$ cat config.mk
export PLATFORM = ihp-sg13g2
export DESIGN_NAME = alarm_ctrl_flat
export DESIGN_NICKNAME = d
export VERILOG_FILES = /design/src/rtl/alarm_ctrl_if.sv /design/src/rtl/alarm_ctrl.sv /design/src/flat_wrapper.sv
export SDC_FILE = /design/constraint.sdc
export NUM_CORES = 1
export LEC_CHECK = 0
export ABC_AREA = 1
export BUFFER_PORTS_ARGS = -buffer_cell sg13g2_buf_4
export CAP_MARGIN = 10
export CORE_AREA = 25 25 111 156
export CTS_CLUSTER_DIAMETER = 30
export CTS_CLUSTER_SIZE = 6
export DETAILED_ROUTE_END_ITERATION = 16
export DIE_AREA = 0 0 136 181
export PLACE_DENSITY_LB_ADDON = 0.3
export SLEW_MARGIN = 20
export SYNTH_ARGS = -nofsm -noshare
export SYNTH_HDL_FRONTEND = slang
export SYNTH_SLANG_ARGS = --single-unit
$ cat constraint.sdc
create_clock -name clk -period 1.4 [get_ports clk]
set_clock_uncertainty 0.15 [all_clocks]
set_input_delay 0.07 -clock clk [delete_from_list [all_inputs] [get_ports clk]]
set_output_delay 0.07 -clock clk [all_outputs]
set_load 0.005 [all_outputs]
$ cat src/rtl/alarm_ctrl_if.sv
// Button-edge, trigger and steering signals between the alarm clock's front end and alarm_ctrl.
// The master side drives the buttons, tick and trigger; the slave side (alarm_ctrl) drives the outputs.
interface alarm_ctrl_if;
    logic       tick_1hz;
    logic       mode_btn;
    logic       hr_btn;
    logic       min_btn;
    logic       stop_btn;
    logic       snooze_btn;
    logic       alarm_trig;
    logic [1:0] clk_edit_btns;
    logic [1:0] alm_edit_btns;
    logic       alarm_mode;
    logic       disp_alarm;
    logic       buzzer;
    logic [2:0] snoozes;

    modport master (
        output tick_1hz, mode_btn, hr_btn, min_btn, stop_btn, snooze_btn, alarm_trig,
        input  clk_edit_btns, alm_edit_btns, alarm_mode, disp_alarm, buzzer, snoozes
    );

    modport slave (
        input  tick_1hz, mode_btn, hr_btn, min_btn, stop_btn, snooze_btn, alarm_trig,
        output clk_edit_btns, alm_edit_btns, alarm_mode, disp_alarm, buzzer, snoozes
    );
endinterface

$ cat src/rtl/alarm_ctrl.sv
// Alarm clock mode / alarm sequencing controller: user edit modes, edit steering,
// and the ring / snooze / timeout sequence. All outputs are registered.
//
//   state     | meaning
//   ----------+--------------------------------------------------
//   CLOCK     | normal timekeeping display, alarm armed
//   SET_TIME  | hr/min edits go to the timekeeping counter
//   SET_ALARM | hr/min edits go to the alarm register, alarm shown
//   RINGING   | buzzer on, ring counter counting down seconds
//   SNOOZED   | buzzer off, snooze counter counting down seconds
module alarm_ctrl #(
    parameter int RING_SECS  = 60,
    parameter int SNOOZE_MIN = 5,
    parameter int MAX_SNOOZE = 3
) (
    input  logic         clk,
    input  logic         reset,
    alarm_ctrl_if.slave  bus
);

    typedef enum logic [2:0] {
        CLOCK     = 3'd0,
        SET_TIME  = 3'd1,
        SET_ALARM = 3'd2,
        RINGING   = 3'd3,
        SNOOZED   = 3'd4
    } state_t;

    localparam logic [7:0]  RING_LOAD  = 8'(RING_SECS);
    localparam logic [11:0] SNZ_LOAD   = 12'(SNOOZE_MIN * 60);
    localparam logic [2:0]  SNOOZE_CAP = 3'(MAX_SNOOZE);

    state_t      state;
    state_t      state_nxt;
    logic [7:0]  ring_cnt;
    logic [7:0]  ring_nxt;
    logic [11:0] snz_cnt;
    logic [11:0] snz_nxt;
    logic [2:0]  snoozes;
    logic [2:0]  snoozes_nxt;
    logic        trig_d;
    logic        trig_rise;
    logic        at_max;

    logic [1:0]  clk_edit_q;
    logic [1:0]  alm_edit_q;
    logic        alarm_mode_q;
    logic        disp_alarm_q;
    logic        buzzer_q;

    // Edge detection keeps a still-matching alarm second from re-ringing after stop.
    assign trig_rise = bus.alarm_trig & ~trig_d;
    assign at_max    = (snoozes >= SNOOZE_CAP);

    always_comb begin
        state_nxt   = state;
        ring_nxt    = ring_cnt;
        snz_nxt     = snz_cnt;
        snoozes_nxt = snoozes;
        case (state)
            CLOCK: begin
                if (trig_rise) begin
                    state_nxt   = RINGING;
                    ring_nxt    = RING_LOAD;
                    snoozes_nxt = 3'd0;
                end else if (bus.mode_btn) begin
                    state_nxt = SET_TIME;
                end
            end
            SET_TIME: begin
                if (bus.mode_btn) state_nxt = SET_ALARM;
            end
            SET_ALARM: begin
                if (bus.mode_btn) state_nxt = CLOCK;
            end
            RINGING: begin
                // Buttons take priority over the tick that would end the ring.
                if (bus.stop_btn || (bus.snooze_btn && at_max)) begin
                    state_nxt   = CLOCK;
                    snoozes_nxt = 3'd0;
                end else if (bus.snooze_btn) begin
                    state_nxt   = SNOOZED;
                    snoozes_nxt = 3'(snoozes + 3'd1);
                    snz_nxt     = SNZ_LOAD;
                end else if (bus.tick_1hz) begin
                    if (ring_cnt <= 8'd1) begin
                        state_nxt   = CLOCK;
                        ring_nxt    = 8'd0;
                        snoozes_nxt = 3'd0;
                    end else begin
                        ring_nxt = ring_cnt - 8'd1;
                    end
                end
            end
            SNOOZED: begin
                if (bus.stop_btn) begin
                    state_nxt   = CLOCK;
                    snoozes_nxt = 3'd0;
                end else if (trig_rise) begin
                    state_nxt = RINGING;
                    ring_nxt  = RING_LOAD;
                end else if (bus.tick_1hz) begin
                    if (snz_cnt <= 12'd1) begin
                        state_nxt = RINGING;
                        ring_nxt  = RING_LOAD;
                        snz_nxt   = 12'd0;
                    end else begin
                        snz_nxt = snz_cnt - 12'd1;
                    end
                end
            end
            default: begin
                state_nxt = CLOCK;
            end
        endcase
    end

    always_ff @(posedge clk or negedge reset) begin
        if (!reset) begin
            state        <= CLOCK;
            ring_cnt     <= 8'd0;
            snz_cnt      <= 12'd0;
            snoozes      <= 3'd0;
            trig_d       <= 1'b0;
            clk_edit_q   <= 2'b00;
            alm_edit_q   <= 2'b00;
            alarm_mode_q <= 1'b0;
            disp_alarm_q <= 1'b0;
            buzzer_q     <= 1'b0;
        end else begin
            state        <= state_nxt;
            ring_cnt     <= ring_nxt;
            snz_cnt      <= snz_nxt;
            snoozes      <= snoozes_nxt;
            trig_d       <= bus.alarm_trig;
            // Edit steering follows the mode the button was pressed in.
            clk_edit_q   <= (state == SET_TIME)  ? {bus.hr_btn, bus.min_btn} : 2'b00;
            alm_edit_q   <= (state == SET_ALARM) ? {bus.hr_btn, bus.min_btn} : 2'b00;
            alarm_mode_q <= (state_nxt == SET_TIME) || (state_nxt == SET_ALARM);
            disp_alarm_q <= (state_nxt == SET_ALARM);
            buzzer_q     <= (state_nxt == RINGING);
        end
    end

    assign bus.clk_edit_btns = clk_edit_q;
    assign bus.alm_edit_btns = alm_edit_q;
    assign bus.alarm_mode    = alarm_mode_q;
    assign bus.disp_alarm    = disp_alarm_q;
    assign bus.buzzer        = buzzer_q;
    assign bus.snoozes       = snoozes;

endmodule

$ cat src/flat_wrapper.sv
// flat-port wrapper written by rule: the top's interface ports become plain ports
module alarm_ctrl_flat 
#(
    parameter int RING_SECS  = 60,
    parameter int SNOOZE_MIN = 5,
    parameter int MAX_SNOOZE = 3
)
  (clk, reset, bus_tick_1hz, bus_mode_btn, bus_hr_btn, bus_min_btn, bus_stop_btn, bus_snooze_btn, bus_alarm_trig, bus_clk_edit_btns, bus_alm_edit_btns, bus_alarm_mode, bus_disp_alarm, bus_buzzer, bus_snoozes);
  alarm_ctrl_if bus_i ();
  input  logic clk;
  input  logic reset;
  input wire logic [$bits(bus_i.tick_1hz)-1:0] bus_tick_1hz;
  input wire logic [$bits(bus_i.mode_btn)-1:0] bus_mode_btn;
  input wire logic [$bits(bus_i.hr_btn)-1:0] bus_hr_btn;
  input wire logic [$bits(bus_i.min_btn)-1:0] bus_min_btn;
  input wire logic [$bits(bus_i.stop_btn)-1:0] bus_stop_btn;
  input wire logic [$bits(bus_i.snooze_btn)-1:0] bus_snooze_btn;
  input wire logic [$bits(bus_i.alarm_trig)-1:0] bus_alarm_trig;
  output wire logic [$bits(bus_i.clk_edit_btns)-1:0] bus_clk_edit_btns;
  output wire logic [$bits(bus_i.alm_edit_btns)-1:0] bus_alm_edit_btns;
  output wire logic [$bits(bus_i.alarm_mode)-1:0] bus_alarm_mode;
  output wire logic [$bits(bus_i.disp_alarm)-1:0] bus_disp_alarm;
  output wire logic [$bits(bus_i.buzzer)-1:0] bus_buzzer;
  output wire logic [$bits(bus_i.snoozes)-1:0] bus_snoozes;
  assign bus_i.tick_1hz = bus_tick_1hz;
  assign bus_i.mode_btn = bus_mode_btn;
  assign bus_i.hr_btn = bus_hr_btn;
  assign bus_i.min_btn = bus_min_btn;
  assign bus_i.stop_btn = bus_stop_btn;
  assign bus_i.snooze_btn = bus_snooze_btn;
  assign bus_i.alarm_trig = bus_alarm_trig;
  assign bus_clk_edit_btns = bus_i.clk_edit_btns;
  assign bus_alm_edit_btns = bus_i.alm_edit_btns;
  assign bus_alarm_mode = bus_i.alarm_mode;
  assign bus_disp_alarm = bus_i.disp_alarm;
  assign bus_buzzer = bus_i.buzzer;
  assign bus_snoozes = bus_i.snoozes;
  alarm_ctrl #(.RING_SECS(RING_SECS), .SNOOZE_MIN(SNOOZE_MIN), .MAX_SNOOZE(MAX_SNOOZE)) u_core (.clk(clk), .reset(reset), .bus(bus_i));
endmodule
==> key figures, run 1 <==
Clock network
  • Number of H-tree levels: 3
  • Worst skew pair latency: 0.24 ns
  • Root Driver: buf_4
  • CTS tree: done
  • Number of clock sinks: 33
  • CTS buffer count: 9
  • Clock-pin slew on the worst setup and hold paths: 0.05 ns
  • Clock buffer depth: 2

Placement
  • IO Port Bufs: 17
  • Post-DP HPWL: 4.65 mm
  • Instance area after placement: 3610 um2
  • Routability cong.: 0.466
  • Placed instance count: 262

Synthesis
  • Post-synthesis cell type count: 25
  • Avg Cell Area, Syn: 14.3 um2
  • Syn_nets: 233
  • Synthesized instance count: 224
  • Yosys reg bits: 33
  • Area of the mapped netlist: 3210 um2
  • Sequential fraction of the synthesis area: 50.4%
  • Ys Warns: 1

GRT
  • Initial antenna violation count: 0
  • Vias in the first global route: 1612
  • First-pass GRT wire length: 9.87 mm
  • Largest net degree at the start of global routing: 9
  • Gr usage total: 3.64%
  • Grt ovf: 0

Routing
  • Antenna-violating nets left: 0
  • Drt initial violations: 66
  • Metal3 WL: 2.20 mm
  • Final WL: 5.91 mm
  • WL Metal2: 3.65 mm
  • Routed via count: 1561
  • DR WL Metal4: 59 um
  • Drc violations: 0
  • Drt wl/cell: 20.7 um
  • Router iterations before antenna repair: 4
  • Vias per std cell: 5.48

Finish
  • Ant diodes: 0
  • Share of layout cells above drive strength 1: 15.4%
  • Area added between synthesis and finish: 21.3%
  • Fill cell count: 743
  • Final instance area: 3890 um2
  • Layout Cells excl Fill: 285
  • Final nets: 289

Outcome
  • Outcome: completed

Power
  • LEAKAGE: 456 nW
  • Seq pwr share: 56.2%
  • Switching share of power: 26.3%
  • Peak supply drop: 4.26 mV
  • Clk network pwr share: 16.0%
  • Cell internal pwr: 2.25 mW
  • PD cells: 784 nW/um2
  • Comb power frac: 27.9%
  • Switching power: 804 uW

Worst setup path
  • Startpoint Class: input port
  • Critical Path Stages: 9
  • Worst Setup SP: bus_alarm_trig
  • Worst path max stage delay: 0.35 ns
  • Crit end category: flip-flop
  • Top delay family on crit path: simple AND/OR/NAND/NOR gates
  • Slowest stage cell, crit path: dlygate4sd3_1
  • Crit-path max FO: 8
  • CP required: 1.36 ns
  • CP Buf/Inv Count: 2
  • Flop2flop setup slack: 0.09 ns
  • Crit path cell chain: dlygate4sd3_1 -> buf_4 -> nand2b_1 -> nor3_1 -> nor3_2 -> nor3_2 -> nand2_2 -> nand2_1 -> nand2_1
  • Arrival time worst endpoint: 1.28 ns
  • Critical Setup Path Class: in2reg
  • Reg2Reg Depth: 10
  • RR Endpoint: u_core.snz_cnt[1]
  • End point of the critical path: u_core.ring_cnt[0]
  • R2R Path Start: u_core.state[2]

STA
  • Period utilization: 94.0%
  • Hold slack final: 0.0191 ns
  • Worst slew pin tran: 0.232 ns
  • Relative slew slack: 90.8%
  • Fmax: 760 MHz
  • Pins over their fanout limit: 0
  • Final Max Tran Viols: 0
  • Final setup viols: 0
  • Final hold viol count: 0
  • Crit path time final: 1.32 ns

Die
  • Row Count: 34
  • Die footprint: 24600 um2
  • Core area: 11000 um2
  • Starting Density: 29.2%
  • IO Pins: 19
  • Chip height: 181 um
  • Die Width: 136 um
  • Well-Tap Cells: 0

Run
  • Maxcap violations: 0

Min path
  • Class of the worst hold path: in2reg
==> worst reg2reg max path, delay by kind of cell (launching register included) <==
family / cells / stage delay [ns]
and+or+nand+nor: 5 / 0.40
buffers and inverters: 3 / 0.26
xor gates and xnor gates: 1 / 0.10
DFF: 1 / 0.22
AOI/OAI and AO/OA: 1 / 0.05
==> power groups by stage <==
| stage | combinational [mW] | clock [mW] | sequential, mW |
|---|---|---|---|
| after floorplan | 0.534 | 0 | 1.71 |
| after global placement | 0.831 | 0 | 1.73 |
| after detailed placement | 0.833 | 0 | 1.73 |
| after CTS | 0.850 | 0.500 | 1.72 |
| after global routing | 0.973 | 0.550 | 1.74 |
| final | 0.851 | 0.487 | 1.71 |
==> cells by family after synthesis <==
family / count (synthesis) / synth area share, %
buffers and inverters: 30 / 5.54
AO/OA/AOI/OAI: 33 / 9.55
XOR/XNOR: 6 / 2.71
other: 1 / 0.226
AND/OR/NAND/NOR: 121 / 31.6
flip-flops: 33 / 50.4
==> flip-flops by register name, summed over array words and instances, names as in the netlist <==
name                      count
u_core.bus.alarm_mode         1
u_core.bus.buzzer             1
u_core.ring_cnt               8
u_core.snz_cnt               12
u_core.bus.clk_edit_btns      2
u_core.bus.alm_edit_btns      2
u_core.trig_d                 1
u_core.bus.snoozes            2
u_core.state                  3
u_core.bus.disp_alarm         1
==> synth_stat cells <==
master	count	share of area (%)
nor3_2	3	1.5
a21oi_1	11	3.1
xor2_1	1	0.45
nor2_2	1	0.34
nand2_1	45	10
xnor2_1	5	2.3
a22oi_1	4	1.4
inv_4	1	0.34
dfrbpq_1	33	50
o21ai_1	18	5.1
nor3_1	8	2.3
nor2b_2	1	0.40
inv_2	2	0.45
nor2b_1	2	0.57
nand3b_1	2	0.79
nand3_1	20	5.7
nor2_1	25	5.7
and2_1	3	0.85
inv_1	25	4.2
buf_1	1	0.23
nand2_2	2	0.68
tielo	1	0.23
nand2b_1	6	1.7
buf_2	1	0.28
nand4_1	3	1.0
==> metrics by stage <==
stage | total power, mW | utilization (%) | TNS, ns | worst slack (ns)
6_report | 3.05 | 35.4 | 0 | 0.0835
2_1_floorplan | 2.25 | - | 0 | 0.0996
3_5_place_dp | 2.56 | 32.9 | 0 | 0.0252
3_3_place_gp | 2.56 | 32.9 | 0 | 0.0400
5_1_grt | 3.26 | 35.4 | -0.000412 | -0.000412
4_1_cts | 3.07 | 35.1 | 0 | 0.0132
==> how the worst min path moves through the flow <==
stage,depth (start not counted),end,startpoint
finish,4,u_core.state[2],bus_tick_1hz
global route,4,u_core.state[2],bus_tick_1hz
CTS,4,u_core.state[2],bus_tick_1hz
detailed placement,1,u_core.trig_d,bus_alarm_trig
global placement,1,u_core.trig_d,bus_alarm_trig
floorplan,0,u_core.trig_d,bus_alarm_trig
==> repair_timing <==
item,in CTS,in global routing
setup buffers,0,2
hold buffers,5,0
resized for setup,0,6
hold endpoints to repair,13,0
setup endpoints to repair,0,18
==> final cells by class <==
class	instances	area, um2	area share (%)
Tie cell	1	7.26	0.186
Timing Repair Buffer	47	519	13.3
Multi-Input combinational cell	160	1420	36.5
Clock inverter	7	38.1	0.979
Sequential cell	33	1620	41.5
Clock buffer	9	131	3.36
Inverter	28	161	4.15
==> cell usage in the layout, fill, tap and decap left out, types with 4 or more instances in the layout <==
cell type      instances
a21oi_1               11
a22oi_1                4
buf_1                 20
buf_2                  5
buf_4                 26
dfrbpq_1              33
dlygate4sd3_1          5
inv_1                 32
nand2_1               44
nand2b_1               6
nand3_1               20
nor2_1                23
nor3_1                 8
o21ai_1               18
xnor2_1                5
==> per-layer routing <==
metal	part of all wire, %	vias to the layer above	track usage (%)
Metal5	0	-	0
Metal4	1.0	0	0
Metal3	37	22	5.03
Metal2	62	666	10.0
Metal1	-	873	-
Power figures use the tool's default switching activity.
==> run 2: changes to the inputs <==
--- a/config.mk
+++ b/config.mk
@@ -8,12 +8,12 @@
 export ABC_AREA = 1
 export BUFFER_PORTS_ARGS = -buffer_cell sg13g2_buf_4
 export CAP_MARGIN = 10
-export CORE_AREA = 25 25 111 156
+export CORE_AREA = 20 20 106 151
 export CTS_CLUSTER_DIAMETER = 30
 export CTS_CLUSTER_SIZE = 6
 export DETAILED_ROUTE_END_ITERATION = 16
-export DIE_AREA = 0 0 136 181
-export PLACE_DENSITY_LB_ADDON = 0.3
+export DIE_AREA = 0 0 126 171
+export PLACE_DENSITY = 0.5
 export SLEW_MARGIN = 20
 export SYNTH_ARGS = -nofsm -noshare
 export SYNTH_HDL_FRONTEND = slang
==> run 2 against run 1 <==
Net effect:
- setup slack improved by 0.019 ns
- die area is 12% lower
- power fell by 0.38%
- core utilization rose by 0.75 points
- highest routed layer unchanged
==> key figures, run 2 (same netlist as run 1, synthesis figures left out) <==
Routing
  • Drt wl/cell: 20.8 um (+0.48%)
  • Antenna-violating nets left: 0 (unchanged)
  • Metal3 WL: 2.26 mm (+2.7%)
  • Vias per std cell: 5.50 (+0.45%)
  • WL Metal2: 3.53 mm (-3.2%)
  • Drt initial violations: 72 (+9.1%)
  • DR WL Metal4: 62 um (+5.1%)
  • Router iterations before antenna repair: 4 (unchanged)
  • Final WL: 5.85 mm (-0.93%)
  • Routed via count: 1546 (-0.96%)
  • Drc violations: 0 (unchanged)

Power
  • LEAKAGE: 434 nW (-4.8%)
  • Peak supply drop: 4.02 mV (-5.7%)
  • PD cells: 788 nW/um2 (+0.51%)

STA
  • Crit path time final: 1.30 ns (-0.0195 ns)
  • Setup TNS: 0 ns (unchanged)
  • Relative slew slack: 90.9% (+0.16 points)
  • Final hold viol count: 0 (unchanged)
  • Hold slack final: 0.0190 ns (-0.0000252 ns)
  • Final setup viols: 0 (unchanged)
  • Period utilization: 92.6% (-1.4 points)
  • Worst slew pin tran: 0.228 ns (-0.00398 ns)
  • Final Max Tran Viols: 0 (unchanged)
  • RSZ-0062 raised after global routing: no
  • Pins over their fanout limit: 0 (unchanged)
  • Fmax: 771 MHz (+1.5%)

Finish
  • Area added between synthesis and finish: 20.2%
  • Layout Cells excl Fill: 281 (-1.4%)
  • Top flop regs: u_core.snz_cnt: 12 flops, u_core.ring_cnt: 8 flops, u_core.state: 3 flops
  • Share of layout cells above drive strength 1: 14.6% (-0.85 points)
  • Max reg flops: 12 (unchanged)
  • Commonest non-fill, non-tap cell in the layout: nand2_1
  • Ant diodes: 0 (unchanged)
  • Fill cell count: 728 (-2.0%)
  • Final nets: 285 (-1.4%)
  • Largest Register: u_core.snz_cnt
  • Final core utilization: 36.2% (+0.75 points)
  • FF+latch area: 1620 um2 (unchanged)
  • Multi-input logic area: 1420 um2 (unchanged)
  • Most frequent cells in the layout: nand2_1 (43), dfrbpq_1 (33), inv_1 (32), buf_4 (26), nor2_1 (24)

GRT
  • Gr usage total: 4.16% (+0.52 points)
  • Initial antenna violation count: 0 (unchanged)
  • Vias in the first global route: 1652 (+2.5%)
  • Largest net degree at the start of global routing: 9 (unchanged)
  • First-pass GRT wire length: 9.67 mm (-2.0%)
  • Grt ovf: 0 (unchanged)

Placement
  • Placed instance count: 258 (-1.5%)
  • Post-DP HPWL: 4.53 mm (-2.6%)
  • Routability cong.: 0.476 (+2.3%)
  • IO Port Bufs: 17 (unchanged)

Clock network
  • Clock-pin slew on the worst setup and hold paths: 0.04 ns (about the same)
  • CTS tree: done
  • Root Driver: buf_4
  • Number of H-tree levels: 3 (unchanged)
  • Number of clock sinks: 33 (unchanged)
  • Clock buffer depth: 2 (unchanged)
  • Worst skew pair latency: 0.23 ns (about the same)
  • CTS buffer count: 9 (unchanged)

Run
  • Maxcap violations: 0 (unchanged)

Worst setup path
  • Arrival time worst endpoint: 1.26 ns (-0.02 ns)
  • Crit-path max FO: 8 (unchanged)
  • Critical Setup Path Class: in2reg
  • Crit end category: flip-flop
  • Startpoint Class: input port
  • CP required: 1.36 ns (about the same)

Die
  • Chip height: 171 um (-5.5%)
  • Die Width: 126 um (-7.4%)
  • IO Pins: 19 (unchanged)
  • Row Count: 33 (-2.9%)
  • Die footprint: 21500 um2 (-12%)
  • Well-Tap Cells: 0 (unchanged)
  • Starting Density: 30.1% (+0.89 points)
  • Core area: 10700 um2 (-2.9%)

Outcome
  • Outcome: completed

Min path
  • Class of the worst hold path: in2reg
run 2: cell count changes in the layout (fill, tap and decap cells not counted):
cell / change
buf_2: -3
nand2_1: -1
nor2_1: +1
buf_1: -1
nor2_2: -1
nand2_2: +1
run 2: repair_timing:
item / CTS / global route
endpoints found under the setup margin: 0 / 15
setup buffers: 0 / 2
hold endpoints to repair: 13 / 0
resized for setup: 0 / 3
hold buffers: 5 / 0
run 2: power by group:
group | total [mW] | internal (mW) | switching, mW
Sequential | 1.72 | 1.62 | 0.108
Clock | 0.489 | 0.250 | 0.239
Combinational | 0.829 | 0.372 | 0.457
Total | 3.04 | 2.24 | 0.804
run 2: area by class of cell:
class	count	share of cell area, %
inverter	28	4.19
clock inverter	7	0.988
multi-input combinational	160	36.8
timing repair buffer	43	12.6
clock buffer	9	3.39
tie	1	0.188
sequential	33	41.9
run 2: path summary, 6_finish.rpt:
path	from	to	slack, ns	depth (start not counted)
worst max register to register	u_core.state[0]	u_core.ring_cnt[6]	0.11	8
worst max-delay path	bus_alarm_trig	u_core.ring_cnt[6]	0.10	9
worst min register to register	u_core.snz_cnt[11]	u_core.snz_cnt[11]	0.13	2
max in group asynchronous	reset	u_core.ring_cnt[7]	0.54	3
worst min-delay path	bus_tick_1hz	u_core.state[2]	0.02	4
min in group asynchronous	reset	u_core.snz_cnt[3]	0.27	2
run 2: through the flow:
stage | instance area, um2 | setup WS, ns | power (mW)
floorplan | 3210 | 0.0996 | 2.25
global placement | 3580 | 0.0999 | 2.57
detailed placement | 3580 | 0.0619 | 2.56
CTS | 3830 | 0.0389 | 3.07
global route | 3860 | 0.00729 | 3.24
finish | 3860 | 0.103 | 3.04
run 2: routing by layer:
layer   GRT usage, %  part of all wire (%)  up-vias
Metal1             -                     -      865
Metal2          11.7                    60      669
Metal3          5.74                    39       12
Metal4             0                   1.1        0
Metal5             0                     0        -
run 2: worst max-delay path: stages:
cell and delay, ns:
dlygate4sd3_1 0.35, buf_4 0.09, nand2b_1 0.10, nor3_1 0.14, nor3_2 0.08, nor3_2 0.12
buf_2 0.15, nand3_1 0.10, nand2_1 0.05
==> run 3: changes to the inputs <==
--- a/config.mk
+++ b/config.mk
@@ -13,6 +13,7 @@
 export CTS_CLUSTER_SIZE = 6
 export DETAILED_ROUTE_END_ITERATION = 16
 export DIE_AREA = 0 0 126 171
+export MAX_ROUTING_LAYER = Metal4
 export PLACE_DENSITY = 0.5
 export SLEW_MARGIN = 20
 export SYNTH_ARGS = -nofsm -noshare
==> constraint.sdc (replaced) <==
create_clock -name clk -period 1.4 [get_ports clk]
set_clock_uncertainty 0.15 [all_clocks]
set_input_delay 0.28 -clock clk [delete_from_list [all_inputs] [get_ports clk]]
set_output_delay 0.28 -clock clk [all_outputs]
set_load 0.005 [all_outputs]
==> run 3 against run 2 <==
Net effect:
- clock-buffer cell count unchanged
- combinational power up 0.8%
- clock power about the same
- design area down 1.2%
- sequential cell count unchanged
- critical path depth down 1
- via count down 2.0%
- core utilization down 0.43 points
- routed wire length up 0.84%
- worst hold slack better by 0.053 ns
- sequential share of layout area up 0.59 points
- final cell count down 1.4%
==> key figures, run 3 (same netlist as run 1, synthesis figures left out) <==
Clock network
  • Number of clock sinks: 33 (unchanged)
  • CTS buffer count: 9 (unchanged)
  • CTS tree: done
  • Clock-pin slew on the worst setup and hold paths: 0.04 ns (about the same)
  • Clock buffer depth: 2 (unchanged)
  • Worst skew pair latency: 0.22 ns (about the same)
  • Number of H-tree levels: 3 (unchanged)
  • Root Driver: buf_4

STA
  • Final setup viols: 0 (unchanged)
  • Relative slew slack: 90.4% (-0.48 points)
  • Pins over their fanout limit: 0 (unchanged)
  • Setup TNS: 0 ns (unchanged)
  • Crit path time final: 1.31 ns (+0.0110 ns)
  • Period utilization: 93.4% (+0.79 points)
  • Final hold viol count: 0 (unchanged)
  • Fmax: 765 MHz (-0.84%)
  • Final Max Tran Viols: 0 (unchanged)
  • RSZ-0062 raised after global routing: no
  • Worst slew pin tran: 0.240 ns (+0.0121 ns)

Die
  • Die footprint: 21500 um2 (unchanged)
  • Core area: 10700 um2 (unchanged)
  • Well-Tap Cells: 0 (unchanged)
  • Die Width: 126 um (unchanged)
  • Chip height: 171 um (unchanged)
  • Row Count: 33 (unchanged)
  • Starting Density: 30.1% (unchanged)
  • IO Pins: 19 (unchanged)

Worst setup path
  • Crit path cell chain: nand3_1 -> buf_2 -> inv_2 -> nor3_2 -> nor3_2 -> buf_4 -> nand3_1 -> nand2_1
  • Worst path max stage delay: 0.21 ns (-0.14 ns)
  • Slowest stage cell, crit path: dfrbpq_1
  • Crit end category: flip-flop
  • Critical Setup Path Class: reg2reg
  • Arrival time worst endpoint: 1.26 ns (about the same)
  • Startpoint Class: flip-flop
  • CP required: 1.35 ns (about the same)
  • Crit-path max FO: 8 (unchanged)

Power
  • LEAKAGE: 438 nW (+0.97%)
  • Seq pwr share: 56.5% (-0.2 points)
  • Cell internal pwr: 2.25 mW (+0.38%)
  • Switching share of power: 26.3% (-0.14 points)
  • Peak supply drop: 9.52 mV (+140%)
  • Comb power frac: 27.4% (about the same)
  • Power Total: 3.05 mW (+0.19%)
  • PD cells: 799 nW/um2 (+1.4%)
  • Clk network pwr share: 16.0% (about the same)
  • Switching power: 801 uW (-0.36%)

GRT
  • Initial antenna violation count: 0 (unchanged)
  • Grt ovf: 0 (unchanged)
  • Vias in the first global route: 1594 (-3.5%)
  • Gr usage total: 5.77% (+1.6 points)
  • Largest net degree at the start of global routing: 9 (unchanged)
  • First-pass GRT wire length: 9.68 mm (+0.16%)

Routing
  • Router iterations before antenna repair: 4 (unchanged)
  • Routed via count: 1515 (-2.0%)
  • Drt initial violations: 39 (-46%)
  • Final WL: 5.90 mm (+0.84%)
  • Drt wl/cell: 21.3 um (+2.3%)
  • Vias per std cell: 5.47 (-0.59%)
  • Drc violations: 0 (unchanged)
  • Antenna-violating nets left: 0 (unchanged)

Finish
  • Final instance area: 3810 um2 (-1.2%)
  • Layout Cells excl Fill: 277 (-1.4%)
  • Most frequent cells in the layout: nand2_1 (44), inv_1 (32), dfrbpq_1 (31), buf_4 (28), nor2_1 (23)
  • Area added between synthesis and finish: 18.8%
  • Max reg flops: 12 (unchanged)
  • Top flop regs: u_core.snz_cnt: 12 flops, u_core.ring_cnt: 8 flops, u_core.state: 3 flops
  • Commonest non-fill, non-tap cell in the layout: nand2_1
  • Largest Register: u_core.snz_cnt
  • Final nets: 281 (-1.4%)
  • Fill cell count: 723 (-0.69%)
  • Ant diodes: 0 (unchanged)
  • Share of layout cells above drive strength 1: 16.6% (+2.0 points)

Placement
  • IO Port Bufs: 17 (unchanged)
  • Post-DP HPWL: 4.66 mm (+2.7%)
  • Instance area after placement: 3590 um2 (+0.30%)
  • Routability cong.: 0.585 (+23%)
  • Placed instance count: 259 (+0.39%)

Min path
  • Class of the worst hold path: in2reg

Run
  • Maxcap violations: 0 (unchanged)

Outcome
  • Outcome: completed
-- run 3: changes by cell type in the layout (fill, tap and decap cells not counted), moves of 2 or more --
cell	before	now
dfrbpq_1	33	31
buf_1	19	16
buf_4	26	28
dfrbpq_2	0	2
dlygate4sd3_1	5	1
-- run 3: worst paths after layout --
kind                                     from                          end  slack (ns)  depth (start not counted)
hold reg to reg            u_core.snz_cnt[11]           u_core.snz_cnt[11]        0.13                          2
setup reg to reg              u_core.state[1]           u_core.ring_cnt[2]        0.09                          8
min in group asynchronous               reset            u_core.snz_cnt[1]        0.11                          1
setup / recovery              u_core.state[1]           u_core.ring_cnt[2]        0.09                          8
max in group asynchronous               reset           u_core.ring_cnt[0]        0.68                          2
hold / removal                    bus_min_btn  u_core.bus.alm_edit_btns[0]        0.07                          3
-- run 3: final cells by class --
class                   count  area (um2)  share of cell area (%)
clock buffers               9         131                    3.43
inverters                  28         161                    4.24
repair buffers             39         435                    11.4
clock inverters             7        38.1                    1.00
multi-input cells         160        1420                    37.2
tie cells                   1        7.26                   0.190
flip-flops and latches     33        1620                    42.5
-- run 3: layer usage --
metal   up-vias  routed length, um  part of all wire [%]  track usage, %
Metal4        0                105                   1.8          0.0882
Metal5        -                  0                     0               -
Metal2      639               3490                    59            11.5
Metal1      859                  -                     -               -
Metal3       17               2310                    39            5.71
-- run 3: what timing repair did --
action,CTS,global route
hold buffers,1,0
setup buffers,0,1
endpoints found under the hold margin,1,0
endpoints found under the setup margin,0,18
gates resized for setup,0,8
-- run 3: critical path: cells and delay by family (launching register included) --
family | cells | cell delay (ns)
simple gates | 5 | 0.49
buf+inv | 3 | 0.34
flops | 1 | 0.21
-- run 3: through the flow --
step                      setup WS, ns  util, %  hold slack, ns
final                           0.0920     35.8          0.0722
after global routing           0.00715     35.8          0.0514
after CTS                       0.0206     35.4          0.0574
after detailed placement       0.00277     33.7           0.124
after global placement          0.0108     33.7           0.121
after floorplan                 0.0996        -           0.104
-- run 3: power groups by stage --
stage	clock network (mW)	logic, mW	registers [mW]
detailed placement	0	0.829	1.74
global placement	0	0.829	1.74
floorplan	0	0.534	1.71
finish	0.489	0.836	1.72
CTS	0.515	0.837	1.72
global route	0.556	0.947	1.74
